File: src/rtl/unified_mem_arbiter.sv
// Arbitrates one single-port memory between instruction fetch (I) and load/store (D) requesters.
// One outstanding access at a time: grant in IDLE, fixed-latency response out of WAIT.
module unified_mem_arbiter #(
  parameter int unsigned AW              = 12,
  parameter int unsigned MEM_LATENCY     = 1,
  parameter int unsigned RR_MODE         = 0,
  parameter int unsigned MAX_DATA_STREAK = 4
) (
  input  logic          clk,
  input  logic          reset,
  input  logic          i_req,
  input  logic [AW-1:0] i_addr,
  output logic          i_gnt,
  output logic          i_rvalid,
  output logic [31:0]   i_rdata,
  input  logic          d_req,
  input  logic          d_we,
  input  logic [AW-1:0] d_addr,
  input  logic [31:0]   d_wdata,
  input  logic [3:0]    d_wstrb,
  output logic          d_gnt,
  output logic          d_rvalid,
  output logic [31:0]   d_rdata,
  output logic          m_en,
  output logic [3:0]    m_we,
  output logic [AW-1:0] m_addr,
  output logic [31:0]   m_wdata,
  input  logic [31:0]   m_rdata,
  output logic          busy,
  output logic          owner
);

  localparam logic [0:0] StIdle = 1'b0;
  localparam logic [0:0] StWait = 1'b1;

  localparam int unsigned SW = (MAX_DATA_STREAK > 0) ? $clog2(MAX_DATA_STREAK + 1) : 1;
  localparam logic [1:0]    LatInit   = 2'(MEM_LATENCY - 1);
  localparam logic [SW-1:0] StreakMax = SW'(MAX_DATA_STREAK);

  logic [0:0]    state_q, state_d;
  logic [1:0]    cnt_q, cnt_d;
  logic [SW-1:0] streak_q, streak_d;
  logic          last_owner_q, last_owner_d;
  logic          owner_q, owner_d;
  logic          store_q, store_d;
  logic [31:0]   i_rdata_q, i_rdata_d;
  logic [31:0]   d_rdata_q, d_rdata_d;

  logic          sel_data;
  logic          grant_any;
  logic          done;
  logic [31:0]   d_resp;

  // Winner selection; only meaningful when at least one request is present.
  always_comb begin
    if (!i_req) begin
      sel_data = 1'b1;
    end else if (!d_req) begin
      sel_data = 1'b0;
    end else if (RR_MODE != 0) begin
      sel_data = ~last_owner_q;
    end else begin
      sel_data = (streak_q != StreakMax);
    end
  end

  // Reset (active low) masks grants and responses combinationally so an abort is clean.
  assign grant_any = reset && (state_q == StIdle) && (i_req || d_req);
  assign done      = reset && (state_q == StWait) && (cnt_q == 2'd0);
  assign d_resp    = store_q ? 32'd0 : m_rdata;

  always_comb begin
    state_d      = state_q;
    cnt_d        = cnt_q;
    streak_d     = streak_q;
    last_owner_d = last_owner_q;
    owner_d      = owner_q;
    store_d      = store_q;
    i_rdata_d    = i_rdata_q;
    d_rdata_d    = d_rdata_q;
    if (grant_any) begin
      state_d      = StWait;
      cnt_d        = LatInit;
      owner_d      = sel_data;
      last_owner_d = sel_data;
      store_d      = sel_data && d_we;
      // The streak only counts D wins that actually made I wait.
      if (sel_data && i_req) begin
        streak_d = streak_q + 1'b1;
      end else begin
        streak_d = '0;
      end
    end else if (state_q == StWait) begin
      if (cnt_q == 2'd0) begin
        state_d = StIdle;
        if (owner_q) begin
          d_rdata_d = d_resp;
        end else begin
          i_rdata_d = m_rdata;
        end
      end else begin
        cnt_d = cnt_q - 1'b1;
      end
    end
  end

  always_ff @(posedge clk) begin
    if (!reset) begin
      state_q      <= StIdle;
      cnt_q        <= '0;
      streak_q     <= '0;
      last_owner_q <= 1'b1;
      owner_q      <= 1'b0;
      store_q      <= 1'b0;
      i_rdata_q    <= '0;
      d_rdata_q    <= '0;
    end else begin
      state_q      <= state_d;
      cnt_q        <= cnt_d;
      streak_q     <= streak_d;
      last_owner_q <= last_owner_d;
      owner_q      <= owner_d;
      store_q      <= store_d;
      i_rdata_q    <= i_rdata_d;
      d_rdata_q    <= d_rdata_d;
    end
  end

  assign i_gnt    = grant_any && !sel_data;
  assign d_gnt    = grant_any && sel_data;
  assign m_en     = grant_any;
  assign m_addr   = !grant_any ? '0 : (sel_data ? d_addr : i_addr);
  assign m_we     = (d_gnt && d_we) ? d_wstrb : 4'b0000;
  assign m_wdata  = (d_gnt && d_we) ? d_wdata : 32'd0;
  assign i_rvalid = done && !owner_q;
  assign d_rvalid = done && owner_q;
  // Response data is visible in the rvalid cycle and held afterwards.
  assign i_rdata  = i_rvalid ? m_rdata : i_rdata_q;
  assign d_rdata  = d_rvalid ? d_resp : d_rdata_q;
  assign busy     = (state_q == StWait);
  assign owner    = owner_q;

endmodule
File: config.mk
export PLATFORM = ihp-sg13g2
export DESIGN_NAME = unified_mem_arbiter
export DESIGN_NICKNAME = d
export VERILOG_FILES = /design/src/rtl/unified_mem_arbiter.sv
export SDC_FILE = /design/constraint.sdc
export NUM_CORES = 1
export LEC_CHECK = 0
export CAP_MARGIN = 20
export CELL_PAD_IN_SITES_DETAIL_PLACEMENT = 1
export CELL_PAD_IN_SITES_GLOBAL_PLACEMENT = 1
export CORE_MARGIN = 20
export CORE_UTILIZATION = 48
export DETAILED_ROUTE_END_ITERATION = 8
export DONT_BUFFER_PORTS = 1
export PLACE_DENSITY_LB_ADDON = 0.3
export SETUP_SLACK_MARGIN = 0.2
export SLEW_MARGIN = 20
export SYNTH_ARGS = -nofsm -noshare
export SYNTH_HDL_FRONTEND = slang
export SYNTH_SLANG_ARGS = --single-unit
export TNS_END_PERCENT = 5
File: constraint.sdc
create_clock -name clk -period 1.25 [get_ports clk]
set_input_delay 0.125 -clock clk [delete_from_list [all_inputs] [get_ports clk]]
set_output_delay 0.125 -clock clk [all_outputs]
set_load 0.05 [all_outputs]
==> metrics.yaml, run 1 <==
yosys:
  yosysTopAreaCell: "dfrbpq_1"
  synthCells: 586
  yosysMostFrequentCell: "o21ai_1"
  yosysUniqueCellTypes: 28
  synth_commonest_cells: "o21ai_1 (95), dfrbpq_1 (72), inv_1 (72), nand4_1 (64), mux2_1 (54)"
  synth_warnings: 1
  synthTopCellsByArea: "dfrbpq_1 (39%), mux2_1 (11%), o21ai_1 (9.6%), nand4_1 (7.7%), and3_1 (5.2%)"
  yosysSeqAreaShare_pct: 39.2
  synth_top_flop_cell: "dfrbpq_1"
  yosysTopAreaCellShare_pct: 39.2
  avgSynthCellArea_um2: 15.4
  ys_ff_latch: 72
  synth.cell_area_um2: 9000
placement:
  dp_cells: 782
  post-dp-hpwl_um: 21200
  gp_congestion: 0.635
  port_buffers: 0
floorplan:
  rows: 35
  die_w_um: 177
  io_pins: 216
  initial_utilization_pct: 49.9
  fp.dieH_um: 177
cts:
  cts-root-buf: "buf_4"
  clkSinkCount: 72
  cts_made_buffers: 17
  clockBufferDepth: 2
  h-tree-depth: 4
outcome:
  status: "aborted with a tool error"
  error_line: "[ERROR DPL-0033] detailed placement checks failed during check placement."
  stop_stage: "5_1_grt"
global_routing:
  antenna_found_initial: 0
  grt_max_degree: 55
sta:
  postGrtWorstEndpoint: "busy$_SDFF_PN0_/D"
  worstEndpointType: "sequential cell input"
[kinds of logic after synthesis]
family                    share of synthesized area, %
AOI/OAI and AO/OA                                 10.5
xor gates and xnor gates                         0.161
buffers and inverters                             15.0
DFF                                               39.2
muxes                                             10.9
other                                           0.0807
and+or+nand+nor                                   24.1
[timing repair]
item                                   CTS
setup endpoints to repair              176
endpoints found under the hold margin   69
setup buffers                           53
resized for setup                       93
pin swaps                               60
hold buffers                            45
[stage by stage]
step / setup slack (ns) / TNS [ns] / area, µm²
CTS: -0.237 / -25.91 / 14000
floorplan: 0.0790 / 0 / 9570
detailed placement: 0.0456 / 0 / 11800
global placement: 0.0879 / 0 / 11800
==> run 2: changes to the inputs <==
--- a/config.mk
+++ b/config.mk
@@ -6,14 +6,11 @@
 export NUM_CORES = 1
 export LEC_CHECK = 0
 export CAP_MARGIN = 20
-export CELL_PAD_IN_SITES_DETAIL_PLACEMENT = 1
-export CELL_PAD_IN_SITES_GLOBAL_PLACEMENT = 1
 export CORE_MARGIN = 20
-export CORE_UTILIZATION = 48
+export CORE_UTILIZATION = 40
 export DETAILED_ROUTE_END_ITERATION = 8
 export DONT_BUFFER_PORTS = 1
-export PLACE_DENSITY_LB_ADDON = 0.3
-export SETUP_SLACK_MARGIN = 0.2
+export PLACE_DENSITY_LB_ADDON = 0.15
 export SLEW_MARGIN = 20
 export SYNTH_ARGS = -nofsm -noshare
 export SYNTH_HDL_FRONTEND = slang
==> run 2 against run 1 <==
  * The flow now finishes, with violations (fanout limit, setup timing)
  * Synthesized cell count did not move
  * Synthesized area did not move
==> metrics.yaml, run 2 <==
outcome:
  status: "finished, violations left"  # was aborted with a tool error
  failed_checks: "fanout limit, setup timing"
job:
  drv_cap: 0
setup_path:
  crit_required_ns: 1.12
  reg2reg_from: "busy"
  rrSetupSlack_ns: -0.13
  cp.arrival_ns: 1.33
  worstSetupStartpointType: "register"
  regToRegEndpoint: "d_rdata_q[23]"
  worstPathMaxFanout: 8
  rr_worst_depth: 13
  end_kind: "primary output"
  path_class: "reg2out"
drt:
  dr.pass1.iters: 4
  drc: 0
  ant_nets: 0
  drt-initial-drc-count: 322
  viasPerCell: 5.65
  drt-total-wl_um: 25800
  route.vias.total: 5030
  wire_per_inst_um: 29.0
cts:
  clock_latency_ns: 0.30
  clockBufferDepth: 2  # unchanged
  cts_tree: "built"
  h-tree-depth: 4  # unchanged
  cts_made_buffers: 17  # unchanged
  cts-root-buf: "buf_8"  # was buf_4
  cts.clk_slew.worst_paths_ns: 0.03
  clkSinkCount: 72  # unchanged
layout:
  syn_to_final_growth_pct: 54.8
  stdcell_count: 890
  reg.largest.list: "d_rdata_q (32), i_rdata_q (32), streak_q (3)"
  layout.nets: 975
  final_cell_mix: "buf_8 (117), o21ai_1 (95), inv_1 (78), tiehi (72), dfrbpq_1 (69)"
  final_common_cell: "buf_8"
  diodes: 0
  final_area_um2: 13900
  layout-drive-gt1-share_pct: 22.7
  final_core_util_pct: 64.7
yosys:
  yosysMostFrequentCell: "o21ai_1"  # unchanged
  synth_warnings: 1  # unchanged
  synth.cell_area_um2: 9000  # unchanged
  synth_commonest_cells: "o21ai_1 (95), dfrbpq_1 (72), inv_1 (72), nand4_1 (64), mux2_1 (54)"  # unchanged
  yosysTopAreaCellShare_pct: 39.2  # unchanged
  ys_ff_latch: 72  # unchanged
  yosysSeqAreaShare_pct: 39.2  # unchanged
  synthCells: 586  # unchanged
  yosysUniqueCellTypes: 28  # unchanged
  avgSynthCellArea_um2: 15.4  # unchanged
  synth_top_flop_cell: "dfrbpq_1"  # unchanged
  yosysTopAreaCell: "dfrbpq_1"  # unchanged
  synthTopCellsByArea: "dfrbpq_1 (39%), mux2_1 (11%), o21ai_1 (9.6%), nand4_1 (7.7%), and3_1 (5.2%)"  # unchanged
global_routing:
  grt_remaining_overflow: 0
  grt_usage_pct: 9.35
  grt_pass1_vias: 5053
  busiest_layer: "Metal2"
  grt_use_metal4_pct: 0.185
  globalRoutemetal3Util_pct: 13.7
  grt_pass1_wl_um: 38100
  grt_max_degree: 40
  antenna_found_initial: 0
  metal2_usage_pct: 24.9
sta:
  max_freq_mhz: 687
  slew_viol_final: 0
  finalHoldViolCount: 0
  final.min_clock_period_ns: 1.45
  hold_ws_ns: 0.0126
  worst_slack_ns: -0.205
  finClkSkew_ns: 0.0141
  setup_viol: 117
  period_share_pct: 116
  tightest_slew_ns: 0.275
  slew_headroom_pct: 89.0
  fanout_violations: 1
  rsz0062_at_grt: "yes"
min_path:
  hold_path.class: "in2reg"
  min-delay-start: "i_req"
  hold_depth: 3
  holdPathEnd: "streak_q[0]"
floorplan:
  io_pins: 216  # unchanged
  fp.dieH_um: 190  # was 177 µm
  tap_cells: 0
  core_region_area_um2: 21500
  dieArea_um2: 36100
  die_w_um: 190  # was 177 µm
  initial_utilization_pct: 41.8  # was 49.9%
  rows: 38  # was 35
power_and_ir_drop:
  peakVddDrop_mv: 8.61
  p_per_area_nw_per_um2: 551
  power.leakage_nw: 623
  total_power_mw: 7.67
placement:
  dp_cells: 779  # was 782
  gp_congestion: 0.616  # was 0.635
  post-dp-hpwl_um: 19400  # was 21200 µm
  port_buffers: 0  # unchanged
  dpl_cell_area_um2: 11800  # about the same
==> run 2: cell counts after synthesis <==
Identical to the previous run, type by type.
==> run 2: how the worst max path moves through the flow <==
stage                         end  start  slack (ns)
floorplan                   owner   busy        0.02
global placement     i_rdata_q[5]   busy        0.04
detailed placement  i_rdata_q[10]   busy       -0.04
CTS                   m_wdata[29]   busy       -0.22
global route           d_rdata[9]   busy       -0.29
finish                m_wdata[24]   busy       -0.20
==> run 2: area by class of cell <==
type / count / area (µm²)
flip-flops and latches: 72 / 3530
clock buffers: 23 / 793
tie cells: 72 / 523
fillers: 1068 / 7590
inverters: 73 / 406
multi-input cells: 375 / 4140
clock inverters: 8 / 43.5
repair buffers: 267 / 4490
==> run 2: cell families (layout without fill, tap and decap cells) <==
kind of cell / count (synthesis) / after routing / synth area share (%)
mux: 54 / 54 / 10.9
simple gates: 217 / 217 / 24.1
compound gates: 103 / 103 / 10.5
buf+inv: 138 / 371 / 15.0
other cells: 1 / 72 / 0.0807
xor+xnor: 1 / 1 / 0.161
flops: 72 / 72 / 39.2
==> run 2: metal layers <==
layer / vias to the layer above / wire, µm
Metal1: 2579 / -
Metal2: 2315 / 14700
Metal3: 136 / 10500
Metal4: 0 / 668
Metal5: - / 0
==> run 2: where the power goes <==
part | switching, mW | internal, mW
Combinational | 0.801 | 0.730
Sequential | 0.0406 | 3.26
Clock | 0.855 | 1.99
==> run 2: repair_timing <==
item | in CTS | in global routing
hold buffers | 40 | 0
setup buffers | 12 | 17
cloned | 0 | 0
gates resized for setup | 55 | 13
setup endpoints to repair | 123 | 132
endpoints found under the hold margin | 58 | 0
pin swaps | 20 | 6
==> run 2: critical path, stage by stage, from the launching register on <==
cell and delay (ns):
dfrbpq_2 0.19, buf_2 0.11, nand3b_1 0.11, a21o_2 0.16
inv_4 0.05, buf_8 0.08, buf_4 0.10, and3_1 0.15
buf_8 0.10
==> run 2: metrics by stage <==
| step | setup WS (ns) | setup TNS (ns) |
|---|---|---|
| 2_1_floorplan | 0.0190 | 0 |
| 3_3_place_gp | 0.0414 | 0 |
| 3_5_place_dp | -0.0406 | -0.140 |
| 4_1_cts | -0.216 | -19.90 |
| 5_1_grt | -0.288 | -28.19 |
| 6_report | -0.205 | -18.38 |
(Power assumes the default switching activity.)
==> run 3: changes to the inputs <==
--- a/config.mk
+++ b/config.mk
@@ -5,12 +5,14 @@
 export SDC_FILE = /design/constraint.sdc
 export NUM_CORES = 1
 export LEC_CHECK = 0
+export ABC_CLOCK_PERIOD_IN_PS = 1250
 export CAP_MARGIN = 20
 export CORE_MARGIN = 20
 export CORE_UTILIZATION = 40
 export DETAILED_ROUTE_END_ITERATION = 8
 export DONT_BUFFER_PORTS = 1
 export PLACE_DENSITY_LB_ADDON = 0.15
+export SETUP_SLACK_MARGIN = 0.5
 export SLEW_MARGIN = 20
 export SYNTH_ARGS = -nofsm -noshare
 export SYNTH_HDL_FRONTEND = slang
==> run 3 against run 2 <==
  * The run ends with hold timing, fanout limit, setup timing unresolved
  * Global-route usage shrank 0.24 points
  * Cell area down 6.3%
  * Sequential power is essentially flat
  * Flip-flop and latch count did not move
  * Clock skew decreased by 0.0059 ns
  * Routed wire length fell by 0.49%
  * Non-clock buffer count is 61 lower
  * Power decreased by 1.8%
  * Critical path type is now reg2reg
  * Largest cell class is now multi-input combinational cells
==> metrics.yaml, run 3 (same netlist as run 2, synthesis figures left out) <==
setup_path:
  cp.arrival_ns: 1.74  # was 1.33 ns
  rrSetupSlack_ns: -0.32  # was -0.13 ns
  rr_worst_depth: 17  # was 13
  path_class: "reg2reg"  # was reg2out
  worstPathMaxFanout: 4  # was 8
  crit_required_ns: 1.42  # was 1.12 ns
  reg2reg_from: "cnt_q[0]"  # was busy
  worstSetupStartpointType: "register"  # unchanged
  end_kind: "register"  # was primary output
  regToRegEndpoint: "busy"  # was d_rdata_q[23]
global_routing:
  grt_usage_pct: 9.11  # was 9.35%
  grt_max_degree: 51  # was 40
  antenna_found_initial: 0  # unchanged
  grt_remaining_overflow: 0  # unchanged
  grt_pass1_wl_um: 36700  # was 38100 µm
  grt_pass1_vias: 4947  # was 5053
cts:
  cts_made_buffers: 17  # unchanged
  h-tree-depth: 4  # unchanged
  cts-root-buf: "buf_8"  # unchanged
  cts.clk_slew.worst_paths_ns: 0.03  # about the same
  clockBufferDepth: 2  # unchanged
  clock_latency_ns: 0.30  # about the same
  cts_tree: "built"  # unchanged
  clkSinkCount: 72  # unchanged
sta:
  finalHoldViolCount: 20  # was 0
  rsz0062_at_grt: "yes"  # unchanged
  worst_slack_ns: -0.321  # was -0.205 ns
  slew_headroom_pct: 75.2  # was 89.0%
  hold_ws_ns: -0.0434  # was 0.0126 ns
  slew_viol_final: 0  # unchanged
  fanout_violations: 2  # was 1
  tightest_slew_ns: 0.621  # was 0.275 ns
  max_freq_mhz: 637  # was 687 MHz
  period_share_pct: 126  # was 116%
  final.min_clock_period_ns: 1.57  # was 1.45 ns
  setup_viol: 115  # was 117
  fin_setup_tns_ns: -16.64  # was -18.38 ns
  finClkSkew_ns: 0.00823  # was 0.0141 ns
outcome:
  status: "finished, violations left"  # unchanged
  failed_checks: "hold timing, fanout limit, setup timing"  # was fanout limit, setup timing
layout:
  diodes: 0  # unchanged
  final_cell_mix: "o21ai_1 (95), inv_1 (78), tiehi (72), buf_8 (66)"  # was buf_8 (117), o21ai_1 (95), inv_1 (78), tiehi (72), dfrbpq_1 (69)
  layout.nets: 914  # was 975
  fill_cells: 1108  # was 1068
  reg.largest.list: "d_rdata_q (32), i_rdata_q (32), streak_q (3)"  # unchanged
  final_common_cell: "o21ai_1"  # was buf_8
  layout-drive-gt1-share_pct: 27.7  # was 22.7%
  final_area_um2: 13000  # was 13900 µm²
  syn_to_final_growth_pct: 45.0  # was 54.8%
  final_core_util_pct: 60.6  # was 64.7%
  stdcell_count: 829  # was 890
drt:
  drt-initial-drc-count: 213  # was 322
  drc: 0  # unchanged
  ant_nets: 0  # unchanged
  dr.pass1.iters: 4  # unchanged
  drt-total-wl_um: 25600  # was 25800 µm
  wire_per_inst_um: 30.9  # was 29.0 µm
  route.vias.total: 4827  # was 5030
  viasPerCell: 5.82  # was 5.65
min_path:
  hold_path.class: "in2reg"  # unchanged
  holdPathEnd: "d_rdata_q[23]"  # was streak_q[0]
  min-delay-start: "reset"  # was i_req
  hold_depth: 2  # was 3
placement:
  gp_congestion: 0.603  # was 0.616
  post-dp-hpwl_um: 18600  # was 19400 µm
  dpl_cell_area_um2: 10500  # was 11800 µm²
  dp_cells: 725  # was 779
  port_buffers: 0  # unchanged
power_and_ir_drop:
  switchingPower_mw: 1.66  # was 1.70 mW
  total_power_mw: 7.53  # was 7.67 mW
  power.leakage_nw: 659  # was 623 nW
  p_comb_share_pct: 18.7  # was 20.0%
  clockPowerShare_pct: 37.5  # was 37.0%
  p_sw_share_pct: 22.1  # about the same
  p_int_mw: 5.87  # was 5.98 mW
  p_per_area_nw_per_um2: 578  # was 551 nW/µm²
  peakVddDrop_mv: 19.0  # was 8.61 mV
  seq_power_share_pct: 43.8  # was 43.0%
job:
  drv_cap: 0  # unchanged
floorplan:
  rows: 38  # unchanged
  initial_utilization_pct: 41.8  # unchanged
  die_w_um: 190  # unchanged
  io_pins: 216  # unchanged
  dieArea_um2: 36100  # unchanged
  core_region_area_um2: 21500  # unchanged
  tap_cells: 0  # unchanged
  fp.dieH_um: 190  # unchanged
## run 3: critical path, cell delays in order (launching register included)
cell and delay (ns):
dfrbpq_2 0.19, nand2b_2 0.12, buf_2 0.09, buf_1 0.07, buf_1 0.07, buf_1 0.07, buf_2 0.07, buf_1 0.07
buf_1 0.07, buf_1 0.06, buf_1 0.07, buf_1 0.06, buf_2 0.07, buf_1 0.06, buf_1 0.07, buf_1 0.07
o21ai_1 0.10, nor2_1 0.05
## run 3: stage by stage
| step | hold WS, ns | setup WS, ns |
|---|---|---|
| floorplan | 0.226 | 0.122 |
| global placement | 0.230 | 0.0532 |
| detailed placement | 0.231 | 0.0284 |
| CTS | -0.0148 | -0.177 |
| global route | -0.0152 | -0.382 |
| finish | -0.0434 | -0.321 |
## run 3: power by group through the flow
stage	combinational [mW]	sequential (mW)	clock, mW
final	1.41	3.30	2.82
after detailed placement	1.12	3.33	0
after floorplan	0.894	3.32	0
after global routing	1.49	3.31	2.95
after CTS	1.29	3.30	2.86
after global placement	1.11	3.33	0
## run 3: how the worst max path moves through the flow
stage               cells after the start  slack [ns]      from           to
floorplan                               5        0.12      busy  d_rdata[10]
detailed placement                      6        0.03      busy   d_rdata[1]
CTS                                     6       -0.18      busy   d_rdata[1]
finish                                 17       -0.32  cnt_q[0]         busy
global route                           17       -0.38  cnt_q[0]         busy
global placement                        6        0.05      busy  i_rdata[31]
## run 3: layer usage
layer	global-route usage (%)	wire length, µm	vias up
Metal4	0.0865	543	2
Metal3	13.6	10700	101
Metal5	0	5	-
Metal1	-	-	2449
Metal2	23.9	14400	2275
## run 3: timing repair
item / in CTS / in global routing
setup buffers: 23 / 9
setup endpoints to repair: 190 / 191
hold buffers: 37 / 1
pin swaps: 38 / 13
endpoints found under the hold margin: 39 / 23
gates resized for setup: 59 / 58
## run 3: cell type report
cell class	count	area [µm²]	share of cell area [%]
flip-flops and latches	72	3540	27.1
tie cells	72	523	4.01
clock inverters	8	43.5	0.334
clock buffers	23	793	6.08
inverters	73	410	3.14
repair buffers	206	3470	26.6
multi-input cells	375	4270	32.7
==> run 4: changes to the inputs <==
--- a/config.mk
+++ b/config.mk
@@ -5,6 +5,7 @@
 export SDC_FILE = /design/constraint.sdc
 export NUM_CORES = 1
 export LEC_CHECK = 0
+export ABC_AREA = 1
 export ABC_CLOCK_PERIOD_IN_PS = 1250
 export CAP_MARGIN = 20
 export CORE_MARGIN = 20
==> run 4 against run 3 <==
  * Critical path depth fell by 7
  * Synthesized area decreased by 13%
  * Largest cell class is now non-clock buffers
  * Sequential share of layout area shrank 0.53 points
  * First-iteration DRC count grew 1.4%
  * Global-route usage grew 0.39 points
  * Maximum frequency shrank 1.2%
  * Flip-flop and latch count unchanged
  * Highest routed layer is now Metal4
  * The flow finishes with violations (fanout limit, setup timing)
==> metrics.yaml, run 4 <==
outcome:
  status: "finished, violations left"  # unchanged
  failed_checks: "fanout limit, setup timing"  # was hold timing, fanout limit, setup timing
layout:
  final_common_cell: "buf_8"  # was o21ai_1
  final_area_um2: 13300  # was 13000 µm²
  layout.nets: 997  # was 914
  syn_to_final_growth_pct: 68.7  # was 45.0%
  multiInputGateArea_um2: 3600  # was 4270 µm²
  layout-drive-gt1-share_pct: 26.2  # was 27.7%
  fill_cells: 875  # was 1108
  final_cell_mix: "buf_8 (101), o21ai_1 (98), nand2_1 (96), nand3_1 (81), inv_1 (78)"  # was o21ai_1 (95), inv_1 (78), tiehi (72), buf_8 (66)
  seqCellArea_um2: 3530  # was 3540 µm²
  reg.largest.list: "d_rdata_q (32), i_rdata_q (32), streak_q (3)"  # unchanged
  stdcell_count: 913  # was 829
  diodes: 0  # unchanged
yosys:
  synthMuxAreaShare_pct: 0  # was 10.9%
  synth_commonest_cells: "nand2_1 (119), o21ai_1 (98), nand3_1 (81), inv_1 (73), dfrbpq_1 (72)"  # was o21ai_1 (95), dfrbpq_1 (72), inv_1 (72), nand4_1 (64), mux2_1 (54)
  yosysUniqueCellTypes: 21  # was 28
  ys_ff_latch: 72  # unchanged
  synth_compound_area_share_pct: 12.8  # was 10.5%
  synthCells: 605  # was 586
  synthTopCellsByArea: "dfrbpq_1 (45%), o21ai_1 (11%), nand2_1 (11%), nand3_1 (9.3%), inv_1 (5.1%)"  # was dfrbpq_1 (39%), mux2_1 (11%), o21ai_1 (9.6%), nand4_1 (7.7%), and3_1 (5.2%)
  synth_warnings: 1  # unchanged
  avgSynthCellArea_um2: 13.0  # was 15.4 µm²
  synth-simple-area-share_pct: 30.8  # was 24.1%
  synth.cell_area_um2: 7870  # was 9000 µm²
  yosysSeqAreaShare_pct: 44.8  # was 39.2%
  yosysTopAreaCell: "dfrbpq_1"  # unchanged
  synth_top_flop_cell: "dfrbpq_1"  # unchanged
  synth_comb_area_leader: "simple AND/OR/NAND/NOR gates"  # unchanged
  yosysTopAreaCellShare_pct: 44.8  # was 39.2%
  synth-xor-area-share_pct: 0.554  # was 0.161%
  yosysMostFrequentCell: "nand2_1"  # was o21ai_1
drt:
  metal3WireLength_um: 11100  # was 10700 µm
  wire_per_inst_um: 26.0  # was 30.9 µm
  drt-initial-drc-count: 216  # was 213
  drc: 0  # unchanged
  route.vias.total: 4866  # was 4827
  dr.pass1.iters: 4  # unchanged
  ant_nets: 0  # unchanged
  drt-total-wl_um: 23700  # was 25600 µm
  wl_metal4_um: 728  # was 543 µm
  viasPerCell: 5.33  # was 5.82
  wl_metal2_um: 11900  # was 14400 µm
floorplan:
  fp.dieH_um: 180  # was 190 µm
  dieArea_um2: 32500  # was 36100 µm²
  die_w_um: 180  # was 190 µm
  initial_utilization_pct: 41.4  # was 41.8%
  core_region_area_um2: 19000  # was 21500 µm²
  io_pins: 216  # unchanged
  rows: 36  # was 38
  tap_cells: 0  # unchanged
global_routing:
  grt_remaining_overflow: 0  # unchanged
  globalRoutemetal3Util_pct: 15.5  # was 13.6%
  grt_use_metal4_pct: 0.0823  # was 0.0865%
  grt_max_degree: 17  # was 51
  grt_pass1_wl_um: 35100  # was 36700 µm
  metal2_usage_pct: 23.2  # was 23.9%
  antenna_found_initial: 0  # unchanged
  grt_usage_pct: 9.50  # was 9.11%
  busiest_layer: "Metal2"  # unchanged
  grt_pass1_vias: 4841  # was 4947
setup_path:
  reg2reg_from: "busy"  # was cnt_q[0]
  rrSetupSlack_ns: -0.28  # was -0.32 ns
  cp.arrival_ns: 1.46  # was 1.74 ns
  end_kind: "primary output"  # was register
  crit_start: "busy"  # was cnt_q[0]
  rr_worst_depth: 16  # was 17
  regToRegEndpoint: "i_rdata_q[12]"  # was busy
  worstPathMaxFanout: 4  # unchanged
  crit_required_ns: 1.12  # was 1.42 ns
  path_class: "reg2out"  # was reg2reg
  worstSetupEndpoint: "d_rdata[1]"  # was busy
  worstSetupStartpointType: "register"  # unchanged
cts:
  h-tree-depth: 4  # unchanged
  clockBufferDepth: 2  # unchanged
  cts.clk_slew.worst_paths_ns: 0.03  # about the same
  clkSinkCount: 72  # unchanged
  cts-root-buf: "buf_8"  # unchanged
  cts_tree: "built"  # unchanged
  clock_latency_ns: 0.30  # about the same
  cts_made_buffers: 17  # unchanged
power_and_ir_drop:
  p_per_area_nw_per_um2: 547  # was 578 nW/µm²
  power.leakage_nw: 505  # was 659 nW
  peakVddDrop_mv: 13.3  # was 19.0 mV
placement:
  dp_cells: 817  # was 725
  dpl_cell_area_um2: 10900  # was 10500 µm²
  port_buffers: 0  # unchanged
  post-dp-hpwl_um: 17800  # was 18600 µm
  gp_congestion: 0.672  # was 0.603
sta:
  finalHoldViolCount: 0  # was 20
  rsz0062_at_grt: "yes"  # unchanged
  final.min_clock_period_ns: 1.59  # was 1.57 ns
  worst_slack_ns: -0.339  # was -0.321 ns
  period_share_pct: 127  # was 126%
  slew_viol_final: 0  # unchanged
  finClkSkew_ns: 0.0101  # was 0.00823 ns
  max_freq_mhz: 629  # was 637 MHz
  setup_viol: 147  # was 115
  fanout_violations: 1  # was 2
  tightest_slew_ns: 0.259  # was 0.621 ns
  fin_setup_tns_ns: -31.65  # was -16.64 ns
  slew_headroom_pct: 89.7  # was 75.2%
min_path:
  hold_path.class: "in2reg"  # unchanged
job:
  drv_cap: 0  # unchanged
[run 4: cell types whose count changed after synthesis, sizes merged, moves of 3 or more]
cell   delta
nor2     +36
nand3    +79
nand2    +88
mux2     -54
and3     -37
nor2b     -3
a21oi    +10
and2     -16
o21ai     +3
buf      -16
nand4    -52
nor3     -14
a22oi     -3
[run 4: critical path, stage by stage, from the launching register on]
cell and delay [ns]:
dfrbpq_2 0.20, inv_4 0.03, nor3_2 0.15, buf_1 0.12
nand2_2 0.06, nor2_2 0.12, buf_8 0.12, buf_8 0.07
nand2_2 0.04, o21ai_1 0.08, buf_4 0.18
[run 4: kinds of logic (layout without fill, tap and decap cells)]
logic type,after synthesis,after routing
other cells,1,72
xor+xnor,3,3
compound gates,111,111
simple gates,295,295
flops,72,72
buf+inv,123,360
[run 4: layer usage]
| metal | part of all wire [%] | up-vias |
|---|---|---|
| Metal1 | - | 2532 |
| Metal2 | 50 | 2190 |
| Metal3 | 47 | 144 |
| Metal4 | 3.1 | 0 |
| Metal5 | 0 | - |
[run 4: cell type report]
cell class | count | share of cell area, %
multi-input cells | 409 | 27.1
repair buffers | 254 | 32.8
flip-flops and latches | 72 | 26.6
clock inverters | 8 | 0.328
tie cells | 72 | 3.94
clock buffers | 24 | 6.03
inverters | 74 | 3.14
[run 4: power breakdown]
group / internal (mW) / total, mW / switching (mW)
sequential: 3.22 / 3.25 / 0.0285
combinational: 0.524 / 1.18 / 0.655
clock: 1.99 / 2.83 / 0.839
[run 4: through the flow]
step,worst slack (ns),hold slack (ns),util [%],total power [mW]
finish,-0.339,0.00370,69.8,7.26
global route,-0.447,0.00980,69.8,7.47
CTS,-0.255,0.000589,68.3,7.24
detailed placement,-0.0363,0.276,57.2,4.24
global placement,0.0339,0.274,57.2,4.23
floorplan,-0.116,0.261,-,3.85
[run 4: worst min path at each step]
stage | startpoint | to | slack, ns | depth (start not counted)
5_1_grt | m_rdata[12] | i_rdata_q[12] | 0.01 | 2
2_1_floorplan | m_rdata[0] | i_rdata_q[0] | 0.26 | 2
6_report | m_rdata[12] | i_rdata_q[12] | 0.004 | 2
4_1_cts | m_rdata[12] | i_rdata_q[12] | 0.0006 | 2
3_3_place_gp | reset | streak_q[0] | 0.27 | 2
3_5_place_dp | reset | streak_q[0] | 0.28 | 2
[run 4: timing repair]
item | 4_1_cts | 5_1_grt
setup buffers | 19 | 5
pin swaps | 28 | 18
endpoints found under the setup margin | 191 | 191
hold buffers | 34 | 0
hold endpoints to repair | 34 | 0
resized for setup | 106 | 31
